### config.mk
export PLATFORM = asap7
export DESIGN_NAME = npc_sequencer
export DESIGN_NICKNAME = d
export VERILOG_FILES = /design/src/rtl/npc_sequencer.sv
export SDC_FILE = /design/constraint.sdc
export NUM_CORES = 1
export LEC_CHECK = 0
export BUFFER_PORTS_ARGS = -buffer_cell BUFx4_ASAP7_75t_R
export CAP_MARGIN = 20
export CORE_MARGIN = 0.75
export CORE_UTILIZATION = 48
export CORNER = BC
export DETAILED_ROUTE_END_ITERATION = 8
export PLACE_DENSITY = 0.77
export SETUP_SLACK_MARGIN = 50.0
export SLEW_MARGIN = 20
export SYNTH_ARGS = -nofsm -noshare
export SYNTH_HDL_FRONTEND = slang
export SYNTH_SLANG_ARGS = --single-unit
### constraint.sdc
# times in ps, capacitances in fF
create_clock -name clk -period 330 [get_ports clk]
set_input_delay 66 -clock clk [delete_from_list [all_inputs] [get_ports clk]]
set_output_delay 66 -clock clk [all_outputs]
set_load 2 [all_outputs]
### src/rtl/npc_sequencer.sv
// Fetch-stage next-PC sequencer: owns the PC, drives the imem request handshake and
// applies D-stage redirects after the delay slot, parking them while fetch is stalled.
module npc_sequencer #(
   parameter logic [31:0] RESET_PC = 32'h0000_3000,
   parameter logic [31:0] EXC_VEC  = 32'h0000_4180
) (
   input  logic        clk,
   input  logic        reset,
   input  logic        stall_f,
   input  logic        imem_ack,
   input  logic        pc_branch,
   input  logic [31:0] b_addr,
   input  logic        jump,
   input  logic [31:0] j_addr,
   input  logic        jump_reg,
   input  logic [31:0] jr_addr,
   input  logic        flush,
   output logic [31:0] pc_f,
   output logic [31:0] pc4_f,
   output logic        imem_req,
   output logic        fetch_valid,
   output logic        redirect_pending,
   output logic        pc_misalign
);

   typedef enum logic {StSeq, StPend} state_e;

   state_e      state_q, state_d;
   logic [31:0] pc_q, pc_d;
   logic [31:0] pend_q, pend_d;
   logic        misalign_q, misalign_d;

   logic        fire;
   logic        redir;
   logic [31:0] target;

   assign imem_req = !reset && !stall_f && !flush;
   assign fire     = imem_req && imem_ack;
   assign redir    = jump_reg | jump | pc_branch;

   always_comb begin
      target = b_addr;
      if (jump_reg) begin
         target = jr_addr;
      end else if (jump) begin
         target = j_addr;
      end
      target[1:0] = 2'b00;
   end

   always_comb begin
      pc_d       = pc_q;
      pend_d     = pend_q;
      state_d    = state_q;
      misalign_d = misalign_q | (jump_reg && (jr_addr[1:0] != 2'b00));
      if (flush) begin
         pc_d    = EXC_VEC;
         pend_d  = '0;
         state_d = StSeq;
      end else begin
         unique case (state_q)
            StSeq: begin
               if (fire) begin
                  pc_d = redir ? target : pc_q + 32'd4;
               end else if (redir) begin
                  pend_d  = target;
                  state_d = StPend;
               end
            end
            StPend: begin
               // A fresh redirect in PEND supersedes the parked one, even on the releasing fire.
               if (fire) begin
                  pc_d    = redir ? target : pend_q;
                  state_d = StSeq;
               end else if (redir) begin
                  pend_d = target;
               end
            end
            default: state_d = StSeq;
         endcase
      end
   end

   always_ff @(posedge clk) begin
      if (reset) begin
         pc_q       <= RESET_PC;
         pend_q     <= '0;
         state_q    <= StSeq;
         misalign_q <= 1'b0;
      end else begin
         pc_q       <= pc_d;
         pend_q     <= pend_d;
         state_q    <= state_d;
         misalign_q <= misalign_d;
      end
   end

   assign pc_f             = pc_q;
   assign pc4_f            = pc_q + 32'd4;
   assign fetch_valid      = fire;
   assign redirect_pending = (state_q == StPend);
   assign pc_misalign      = misalign_q;

endmodule

Word-level counts from Yosys, hierarchy flattened
Index checks and enable logic that the tools add are counted.

storage, ports and cells
  register bits = 66
  input bits = 104

operators by class
  equal/unequal tests = 4
  multiplexer cells = 13
  add/sub/neg operators = 1
  reduce and logical (&&, ||, !) cells = 11
  bitwise gates (word level) = 4

operators with widths
  operator                                       number
  2-to-1 mux 32 bit                              7
  case mux 32 bit (2 select lines)               1
  adder 32 x 3 -> 32 bit, second input constant  1
  2-to-1 mux 15 bit                              1
  inequality test 3 bit, second input constant   2
  logical AND 1 bit                              4
  inequality test 2 bit, second input constant   2
  AND reduction 2 bit                            2
  zero test 1 bit                                3
  2-to-1 mux 1 bit                               3
  OR 1 bit                                       3
  case mux 1 bit (2 select lines)                1
  nonzero test 2 bit                             1
  OR reduction 2 bit                             1
  NOT 1 bit                                      1

Longest topological paths before layout
Gate-level depths: netlist of run 1.

  depth in word-level cells = 7
  mapped depth = 8
  depth with buffers taken out = 6

Least setup slack after synthesis of run 1
No wires, ideal clock.

  kind = flip-flop to output port
  start = register pc_q[2], in the netlist pc_f[2]
  end = output port pc4_f[24]
  arrival time = 211.1 ps
  path buffers = 3
  path slack = 52.9 ps
  stages on the path, launching flop included = 9
  cells stage by stage = DFFHQNx1 > BUFx6f > OR5x1 > OR3x1 > BUFx6f > BUFx6f > OR4x2 > AO21x1 > INVx1

on the way
  cells in the longest elaborated chain, start to end = 1

ends and longest elaborated chain
  element                 line  RTL
  start, declared         29    logic [31:0] pc_q, pc_d;
  start signal, assigned  91    pc_q <= pc_d;
  adder 32 x 3 -> 32 bit  99    assign pc4_f = pc_q + 32'd4;
  end, declared           19    output logic [31:0] pc4_f,

Every way passes these cells.

Worst setup path after layout of run 1
  start = register pc_q[5], in the netlist pc_f[5]
  end = output port pc4_f[20]

The elaborated chain is that of the path after synthesis.

==> run metrics, run 1 <==
status completed; syn avg cell area 0.121 sq um; clock sink total 66; leakage power 61.2 nW; M2 Use GR 27.6%; Reg clk slew, reported paths 18 ps; Worst Clk Skew 3.16 ps; final worst path period need 309 ps; power per cell area 9000 mW/mm^2; Worst-Margin Slew 92.2 ps; setup TNS 0 ps; Finished Cell Area 89.4 sq um; Via Count 5915; Crit-path slowest cell DFFHQNx1; Seq/Total Area, Yosys 29.5%; Yosys cell types 37; RSZ-0062 raised after global routing yes; final slew viol count 0; CTS Buffer Depth 2; Top Usage Layer GRT M2; DPL Wire Length 1.31 mm; CTS HTree Levels 3; ratio of cells with drive above 1 in the final layout 49.1%; DIE HEIGHT 13.2 microns; CP bufs+invs 1; Inserted Clock Buffers 9; ANT nets after route 0; crit path from pc_f[5]; fmax 3240 MHz; area delta synth->final 36.9%; die width 13.2 microns; hold-fix buffers at CTS 0; IO Count 172; Cell Chain, Critical Path OR4x2, OR3x2, OR3x4, NAND2x2, AND2x2, BUFx6f; multi-input logic area 40.8 sq um; synth warn 1; M3 Usage GRT 22.9%; CP peak stage delay 43 ps; VDD IR max 0.00325 V; Gate Count Post-Synth 538; Synth Register Bits 66; largest net degree at the start of global routing 46; first drt pass iteration count 5; WP data required 264 ps; vias in the first global route 5574; starting density of the core 49.6%; vias per std cell 7.26; ANT cells 0; Nets 830; syn_nets 642; CP arrival 243 ps; Clock Latency Late Sink 47 ps; fin cells 815; Slew Limit Headroom 71.2%; r2r startpoint pc_f[5]; RePlAce Congestion 0.565; Placed Area 82.6 sq um; Period Utilization, post-route 93.6%; GRT overflow 0; CTS tree done; # setup viols final 0; first-pass GRT wire length 2.71 mm; Residual DRC 0; CP Capture Type primary output; M4 Use GR 4.61%; Hold Vio Cnt, Final 0; final wirelength 1.74 mm; Root Driver BUFx4; Mapped Area 65.3 sq um; max cap viols 0; Fillers 685; drt first-iter violations 87; area of the core 132 sq um; kind of start point of the critical path flip-flop; critical path class flip-flop to primary output; row count 42; Top delay family on crit path simple AND/OR/NAND/NOR gates; worst min path class flip-flop to flip-flop; Placed Cells 759; Port-buffer cells 167; wire per inst 2.13 microns; total track usage 12.0%; die area 173 sq um; hold path startpoint pend_q[22]; sequential cell area 19.3 sq um; CP Max Fanout 6
[logic make-up after synthesis]
family,count (synthesis),share of synthesized area [%]
flops,66,29.5
buf+inv,102,9.26
xor+xnor,15,3.77
simple gates,166,23.5
compound gates,189,34.0
[cell usage in the layout, fill, tap and decap left out, drive strengths merged, types with 2 or more instances in the layout]
cell      n
OR4      17
AND3     17
OA21     24
OR2      12
OR5       4
AOI211    3
OR3      23
AOI221    3
AO221    10
OAI21    11
AO32      2
NAND2    42
OAI22    39
INV      63
AOI21    15
OA211    25
OA22      3
XNOR2    14
AND2     25
NOR3      4
NOR2     23
AO21     52
DFFHQN   66
BUF     230
[worst reg2reg max path, stage by stage, from the launching register on]
cell,delay [ps]
DFFHQNx1,43
OR4x2,41
OR3x2,35
OR3x4,38
NAND2x2,11
BUFx3,14
BUFx3,11
AO221x1,18
[path summary, 6_finish.rpt]
path	cells past startpoint	slack [ps]	end
hold / removal	1	35	pend_q[22]
setup / recovery	6	21	pc4_f[20]
hold reg to reg	1	35	pend_q[22]
setup reg to reg	7	111	pc_f[20]
[cells in the mapped netlist]
library cell / count / share of area [%]
DFFHQNx1: 66 / 29
INVx1: 58 / 3.9
AO21x1: 51 / 6.8
NAND2x1: 42 / 5.6
OAI22x1: 39 / 8.7
BUFx2: 37 / 4.1
AND2x2: 25 / 3.3
OA211x2: 25 / 4.5
OA21x2: 24 / 3.7
NOR2x1: 23 / 3.1
OR3x1: 20 / 2.7
AND3x1: 17 / 2.3
AOI21x1: 15 / 2.7
OR4x1: 13 / 2.0
OR2x2: 12 / 1.6
OAI21x1: 11 / 2.0
XNOR2x2: 10 / 2.5
AO221x1: 9 / 2.0
BUFx6f: 4 / 0.89
NOR3x1: 4 / 0.98
OR5x1: 4 / 0.71
XNOR2x1: 4 / 1.1
AOI211x1: 3 / 0.80
AOI221x1: 3 / 0.94
OA22x2: 3 / 0.67
OR4x2: 3 / 0.54
AO32x1: 2 / 0.36
BUFx3: 2 / 0.27
AO21x2: 1 / 0.16
AO221x2: 1 / 0.25
AO222x2: 1 / 0.27
AO22x1: 1 / 0.20
INVx2: 1 / 0.089
NAND3x1: 1 / 0.25
OR3x2: 1 / 0.16
OR3x4: 1 / 0.20
XOR2x2: 1 / 0.25
[area by class of cell]
| type | instances | area share, % |
|---|---|---|
| tap | 84 | 2.74 |
| multi-input combinational | 372 | 45.6 |
| clock inverter | 4 | 0.359 |
| sequential | 66 | 21.6 |
| clock buffer | 12 | 2.14 |
| timing repair buffer | 218 | 24.7 |
| inverter | 59 | 2.92 |
[per-stage QoR]
stage	utilization (%)	power, mW	setup slack [ps]	hold slack [ps]
after detailed placement	62.7	0.523	39.0	34.7
final	67.9	0.805	21.2	35.0
after floorplan	-	0.449	52.9	33.3
after global placement	62.7	0.521	38.9	34.2
after CTS	67.2	0.804	23.4	34.9
after global routing	67.9	0.821	16.8	35.4
[registers in the layout (all words and copies together), names as in the netlist]
register	count
pc_f	32
pc_misalign	1
pend_q	32
redirect_pending	1
[what timing repair did]
action,CTS,global route
endpoints found under the setup margin,21,25
pin swaps,22,17
resized for setup,33,9
setup buffers,30,8
cloned,2,0
[power by group]
part           leakage, nW  total (mW)  internal [mW]  switching, mW
registers             10.9       0.327          0.316         0.0109
logic                 48.4       0.196          0.109         0.0871
clock network         1.91       0.282          0.160          0.123
[layer usage]
layer / vias up / wire length, microns
M5: 0 / 59
M4: 80 / 226
M7: - / 0
M3: 465 / 795
M6: 0 / 0
M1: 2270 / -
M2: 3100 / 656
(Power assumes the default switching activity.)
==> inputs of run 2 (changes only) <==
--- a/config.mk
+++ b/config.mk
@@ -7,11 +7,13 @@
 export LEC_CHECK = 0
 export BUFFER_PORTS_ARGS = -buffer_cell BUFx4_ASAP7_75t_R
 export CAP_MARGIN = 20
+export CELL_PAD_IN_SITES_DETAIL_PLACEMENT = 1
+export CELL_PAD_IN_SITES_GLOBAL_PLACEMENT = 2
 export CORE_MARGIN = 0.75
-export CORE_UTILIZATION = 48
+export CORE_UTILIZATION = 32
 export CORNER = BC
 export DETAILED_ROUTE_END_ITERATION = 8
-export PLACE_DENSITY = 0.77
+export PLACE_DENSITY_LB_ADDON = 0.1
 export SETUP_SLACK_MARGIN = 50.0
 export SLEW_MARGIN = 20
 export SYNTH_ARGS = -nofsm -noshare
==> constraint.sdc (replaced) <==
# times in ps, capacitances in fF
create_clock -name clk -period 327 [get_ports clk]
set_input_delay 65.4 -clock clk [delete_from_list [all_inputs] [get_ports clk]]
set_output_delay 65.4 -clock clk [all_outputs]
set_load 2 [all_outputs]
==> run 2 against run 1 <==
Flip-flop and latch count did not move. Combinational power rose by 2%. Critical path depth did not move. Power fell by 4.3%. Worst hold slack got worse by 0.28 ps. Clock skew fell by 0.19 ps. Cell area rose by 1.5%. Sequential power barely moved. Clock-buffer cell count fell by 1. Sequential share of layout area fell by 0.32 points. Global-route usage fell by 2.5 points. Via count fell by 0.39%.
==> run metrics, run 2 (synthesis results as in run 1) <==
Inserted Clock Buffers 9 (unchanged); switch share 29.2% (+1.8 points); ANT cells 0 (unchanged); total track usage 9.51% (-2.5 points); kind of start point of the critical path flip-flop; RSZ-0062 raised after global routing yes; r2r startpoint pc_f[2]; IO Count 172 (unchanged); Residual DRC 0 (unchanged); vias in the first global route 5714 (+2.5%); part of the power in registers 42.8% (+2.2 points); fmax 3230 MHz; worst r2r dst pc_f[29]; Via Count 5892 (-0.39%); Port-buffer cells 167 (unchanged); CP arrival 244 ps (about the same); commonest cells after routing, fill and taps aside BUFx4 (160), DFFHQNx1 (63), BUFx3 (60); commonest non-fill, non-tap cell in the layout BUFx4; area delta synth->final 38.9%; row count 52 (+24%); Root Driver BUFx4; setup TNS 0 ps (unchanged); Placed Area 83.4 sq um (+1.1%); Slew Limit Headroom 69.4% (-1.8 points); first-pass GRT wire length 2.99 mm (+10%); VDD IR max 0.00237 V (-27%); Place WS 35.6 ps (-3.39 ps); status completed; CTS HTree Levels 3 (unchanged); worst min path class flip-flop to flip-flop; hold-fix buffers at CTS 0 (unchanged); crit path from pc_f[2]; Final Worst Setup Slack 17.5 ps (-3.70 ps); leakage power 62.4 nW (+1.9%); DPL Wire Length 1.48 mm (+13%); crit path to pc4_f[20]; CTS Buffer Depth 2 (unchanged); WHS 34.7 ps (-0.282 ps); Finished Cell Area 90.7 sq um (+1.5%); Reg clk slew, reported paths 18 ps (about the same); final slew viol count 0 (unchanged); Util after Layout 45.3% (-23 points); ratio of cells with drive above 1 in the final layout 49.7% (+0.62 points); WP data required 262 ps (-2 ps); GRT overflow 0 (unchanged); Period Utilization, post-route 94.6%; final wirelength 1.97 mm (+13%); power per cell area 8490 mW/mm^2 (-5.6%); wire per inst 2.32 microns (+8.9%); drt first-iter violations 136 (+56%); CTS tree done; Hold Vio Cnt, Final 0 (unchanged); CP Capture Type primary output; clock sink total 66 (unchanged); Worst-Margin Slew 98.1 ps (+5.85 ps); power share of the combinational group 25.9% (+1.6 points); first drt pass iteration count 3 (-2); Worst Clk Skew 2.98 ps (-0.187 ps); Nets 843 (+1.6%); Clock Latency Late Sink 47 ps (about the same); clock group share of total power 31.3% (-3.8 points); final worst path period need 309 ps; max cap viols 0 (unchanged); NetSw 225 uW (+1.9%); Worst Reg-to-Reg Cells 6 (-1); P_int 545 uW (-6.6%); area of the core 200 sq um (+52%); RePlAce Congestion 0.539 (-4.5%); DIE HEIGHT 15.8 microns (+20%); die width 15.8 microns (+20%); vias per std cell 6.95 (-4.3%); starting density of the core 32.6% (-17 points); FF-to-FF setup slack 115 ps (+4 ps); critical path class flip-flop to primary output; # setup viols final 0 (unchanged); largest net degree at the start of global routing 37 (-20%); die area 249 sq um (+44%); CP Max Fanout 6 (unchanged); ANT nets after route 0 (unchanged)
## run 2: what timing repair did
action                     in CTS  in global routing
gates resized for setup        34                 13
cloned                          2                  0
setup buffers                  31                 16
pin swaps                      27                 16
setup endpoints to repair      23                 27
## run 2: critical path, cell delays in order (launching register included)
cell and delay [ps]:
DFFHQNx1 39, OR5x1 45, OR3x2 36, OR3x4 38, NAND2x2 11, AND2x4 16, BUFx6f 11
## run 2: final cells by class
cell class,count,area (sq um)
Fill cell,1331,109
Multi-Input combinational cell,372,40.6
Timing Repair Buffer,231,23.4
Sequential cell,66,19.3
Tap cell,104,3.03
Inverter,59,2.62
Clock buffer,11,1.39
Clock inverter,5,0.423
## run 2: worst min path at each step
stage / start / end / slack [ps] / depth (start not counted)
final: pend_q[2] / pend_q[2] / 35 / 1
after global routing: pend_q[18] / pend_q[18] / 35 / 1
after CTS: pend_q[2] / pend_q[2] / 35 / 1
after detailed placement: pend_q[8] / pend_q[8] / 35 / 1
after global placement: pend_q[16] / pend_q[16] / 34 / 1
after floorplan: pend_q[2] / pend_q[2] / 33 / 1
## run 2: power by group through the flow
stage          combinational [mW]  clock (mW)  sequential [mW]
2_1_floorplan               0.113           0            0.341
3_3_place_gp                0.187           0            0.342
3_5_place_dp                0.189           0            0.343
4_1_cts                     0.198       0.244            0.330
5_1_grt                     0.209       0.252            0.330
6_report                    0.200       0.241            0.330
## run 2: per-layer routing
layer	wire length, microns	part of all wire [%]	track usage, %
M3	823	42	16.3
M4	224	11	4.52
M5	56	2.8	2.26
M2	864	44	23.8
M6	0	0	0
M7	0	0	0
## run 2: per-stage QoR
step | cells | power (mW)
floorplan | 538 | 0.453
global placement | 783 | 0.530
detailed placement | 783 | 0.531
CTS | 832 | 0.772
global route | 848 | 0.792
finish | 848 | 0.770
==> inputs of run 3 (changes only) <==
--- a/config.mk
+++ b/config.mk
@@ -10,10 +10,10 @@
 export CELL_PAD_IN_SITES_DETAIL_PLACEMENT = 1
 export CELL_PAD_IN_SITES_GLOBAL_PLACEMENT = 2
 export CORE_MARGIN = 0.75
-export CORE_UTILIZATION = 32
+export CORE_UTILIZATION = 31
 export CORNER = BC
 export DETAILED_ROUTE_END_ITERATION = 8
-export PLACE_DENSITY_LB_ADDON = 0.1
+export PLACE_DENSITY = 0.82
 export SETUP_SLACK_MARGIN = 50.0
 export SLEW_MARGIN = 20
 export SYNTH_ARGS = -nofsm -noshare
==> run 3 against run 2 <==
Worst setup slack got worse by 1.8 ps. Clock-buffer cell count fell by 2. Maximum frequency fell by 0.57%. Via count decreased by 1.2%. Global-route usage decreased by 0.31 points. Cell area is 2.5% lower. Die area grew 2.9%. Clock skew grew 0.18 ps. Clock power decreased by 11%. Largest cell class unchanged.
==> run metrics, run 3 (synthesis results as in run 1) <==
CP Max Fanout 6 (unchanged); RePlAce Congestion 0.540 (about the same); Worst-Margin Slew 101 ps (+3.15 ps); RSZ-0062 raised after global routing yes; total track usage 9.20% (-0.31 points); Finished Cell Area 88.4 sq um (-2.5%); Placed Area 83.3 sq um (-0.21%); fmax 3210 MHz (-0.57%); commonest non-fill, non-tap cell in the layout BUFx4; WHS 34.6 ps (-0.154 ps); Inserted Clock Buffers 9 (unchanged); DIE HEIGHT 16.0 microns (+1.5%); clock sink total 66 (unchanged); starting density of the core 31.5% (-1.1 points); Reg clk slew, reported paths 19 ps (about the same); Period Utilization, post-route 95.2% (+0.54 points); WP data required 262 ps (about the same); area of the core 207 sq um (+3.5%); CP Capture Type primary output; status completed; die width 16.0 microns (+1.5%); largest net degree at the start of global routing 37 (unchanged); vias in the first global route 5722 (+0.14%); CTS Buffer Depth 2 (unchanged); first drt pass iteration count 4 (+1); critical path class flip-flop to primary output; Nets 822 (-2.5%); Worst Clk Skew 3.15 ps (+0.177 ps); final wirelength 1.95 mm (-1.1%); multi-input logic area 40.5 sq um (-0.14%); Port-buffer cells 167 (unchanged); sequential cell area 19.3 sq um (about the same); CTS tree done; hold-fix buffers at CTS 0 (unchanged); final slew viol count 0 (unchanged); Via Count 5820 (-1.2%); final worst path period need 311 ps (+1.78 ps); leakage power 59.1 nW (-5.3%); CP arrival 246 ps (+2 ps); kind of start point of the critical path flip-flop; Hold Vio Cnt, Final 0 (unchanged); IO Count 172 (unchanged); Slew Limit Headroom 68.4% (-0.99 points); GRT overflow 0 (unchanged); Residual DRC 0 (unchanged); Root Driver BUFx4; CTS HTree Levels 3 (unchanged); Hold Path Depth 1 (unchanged); VDD IR max 0.00216 V (-8.9%); die area 257 sq um (+2.9%); DPL Wire Length 1.49 mm (+0.77%); Clock Latency Late Sink 48 ps (about the same); max cap viols 0 (unchanged); drt first-iter violations 124 (-8.8%); vias per std cell 7.02 (+1.0%); setup TNS 0 ps (unchanged); wire per inst 2.35 microns (+1.1%); first-pass GRT wire length 3.03 mm (+1.2%); ratio of cells with drive above 1 in the final layout 48.3% (-1.5 points); # setup viols final 0 (unchanged); Fillers 1340 (+0.68%); Worst Reg-to-Reg Cells 7 (+1); ANT cells 0 (unchanged); ANT nets after route 0 (unchanged); row count 53 (+1.9%); area delta synth->final 35.4%; worst min path class flip-flop to flip-flop; commonest cells after routing, fill and taps aside BUFx4 (166), DFFHQNx1 (62), INVx1 (57); power per cell area 8390 mW/mm^2 (-1.2%)
[run 3: layout make-up]
cell class	count	area share [%]
repair buffers	210	24.2
clock inverters	7	0.742
flip-flops and latches	66	21.8
clock buffers	9	1.04
multi-input cells	372	45.8
well taps	106	3.49
inverters	59	2.95
[run 3: critical path: stages (launching register included)]
cell and delay (ps):
DFFHQNx2 44, OR4x2 41, OR3x2 36, OR3x4 38
NAND2x2 11, AND2x4 16, BUFx6f 11
[run 3: per-stage QoR]
stage,setup WS [ps],util [%],std cells,power (mW)
final,15.8,42.7,829,0.742
after global routing,10.3,42.7,829,0.762
after floorplan,50.5,-,538,0.453
after detailed placement,34.6,40.2,781,0.531
after global placement,36.6,40.2,781,0.529
after CTS,16.6,42.5,825,0.744
[run 3: where the power goes]
part / leakage (nW) / switching, mW / internal, mW
clock: 1.19 / 0.134 / 0.0813
combinational: 47.0 / 0.0890 / 0.109
sequential: 10.9 / 0.0109 / 0.318
total: 59.1 / 0.233 / 0.508
[run 3: repair_timing]
action | CTS | global route
endpoints found under the hold margin | 0 | 0
setup buffers | 26 | 4
pin swaps | 18 | 12
endpoints found under the setup margin | 22 | 25
gates cloned | 2 | 0
gates resized for setup | 29 | 5
[run 3: final timing paths]
| path | startpoint | endpoint | slack, ps |
|---|---|---|---|
| max | pc_f[7] | pc4_f[20] | 16 |
| min | pend_q[3] | pend_q[3] | 35 |
| max reg2reg | pc_f[7] | pc_f[24] | 110 |
| min reg2reg | pend_q[3] | pend_q[3] | 35 |
[run 3: routing by layer]
layer / vias to the layer above / track usage (%) / part of all wire, % / wire (microns)
M5: 0 / 3.22 / 4.0 / 77
M6: 0 / 0 / 0 / 0
M3: 376 / 17.0 / 45 / 871
M1: 2254 / - / - / -
M2: 3099 / 21.9 / 42 / 811
M7: - / 0 / 0 / 0
M4: 91 / 2.82 / 9.6 / 187
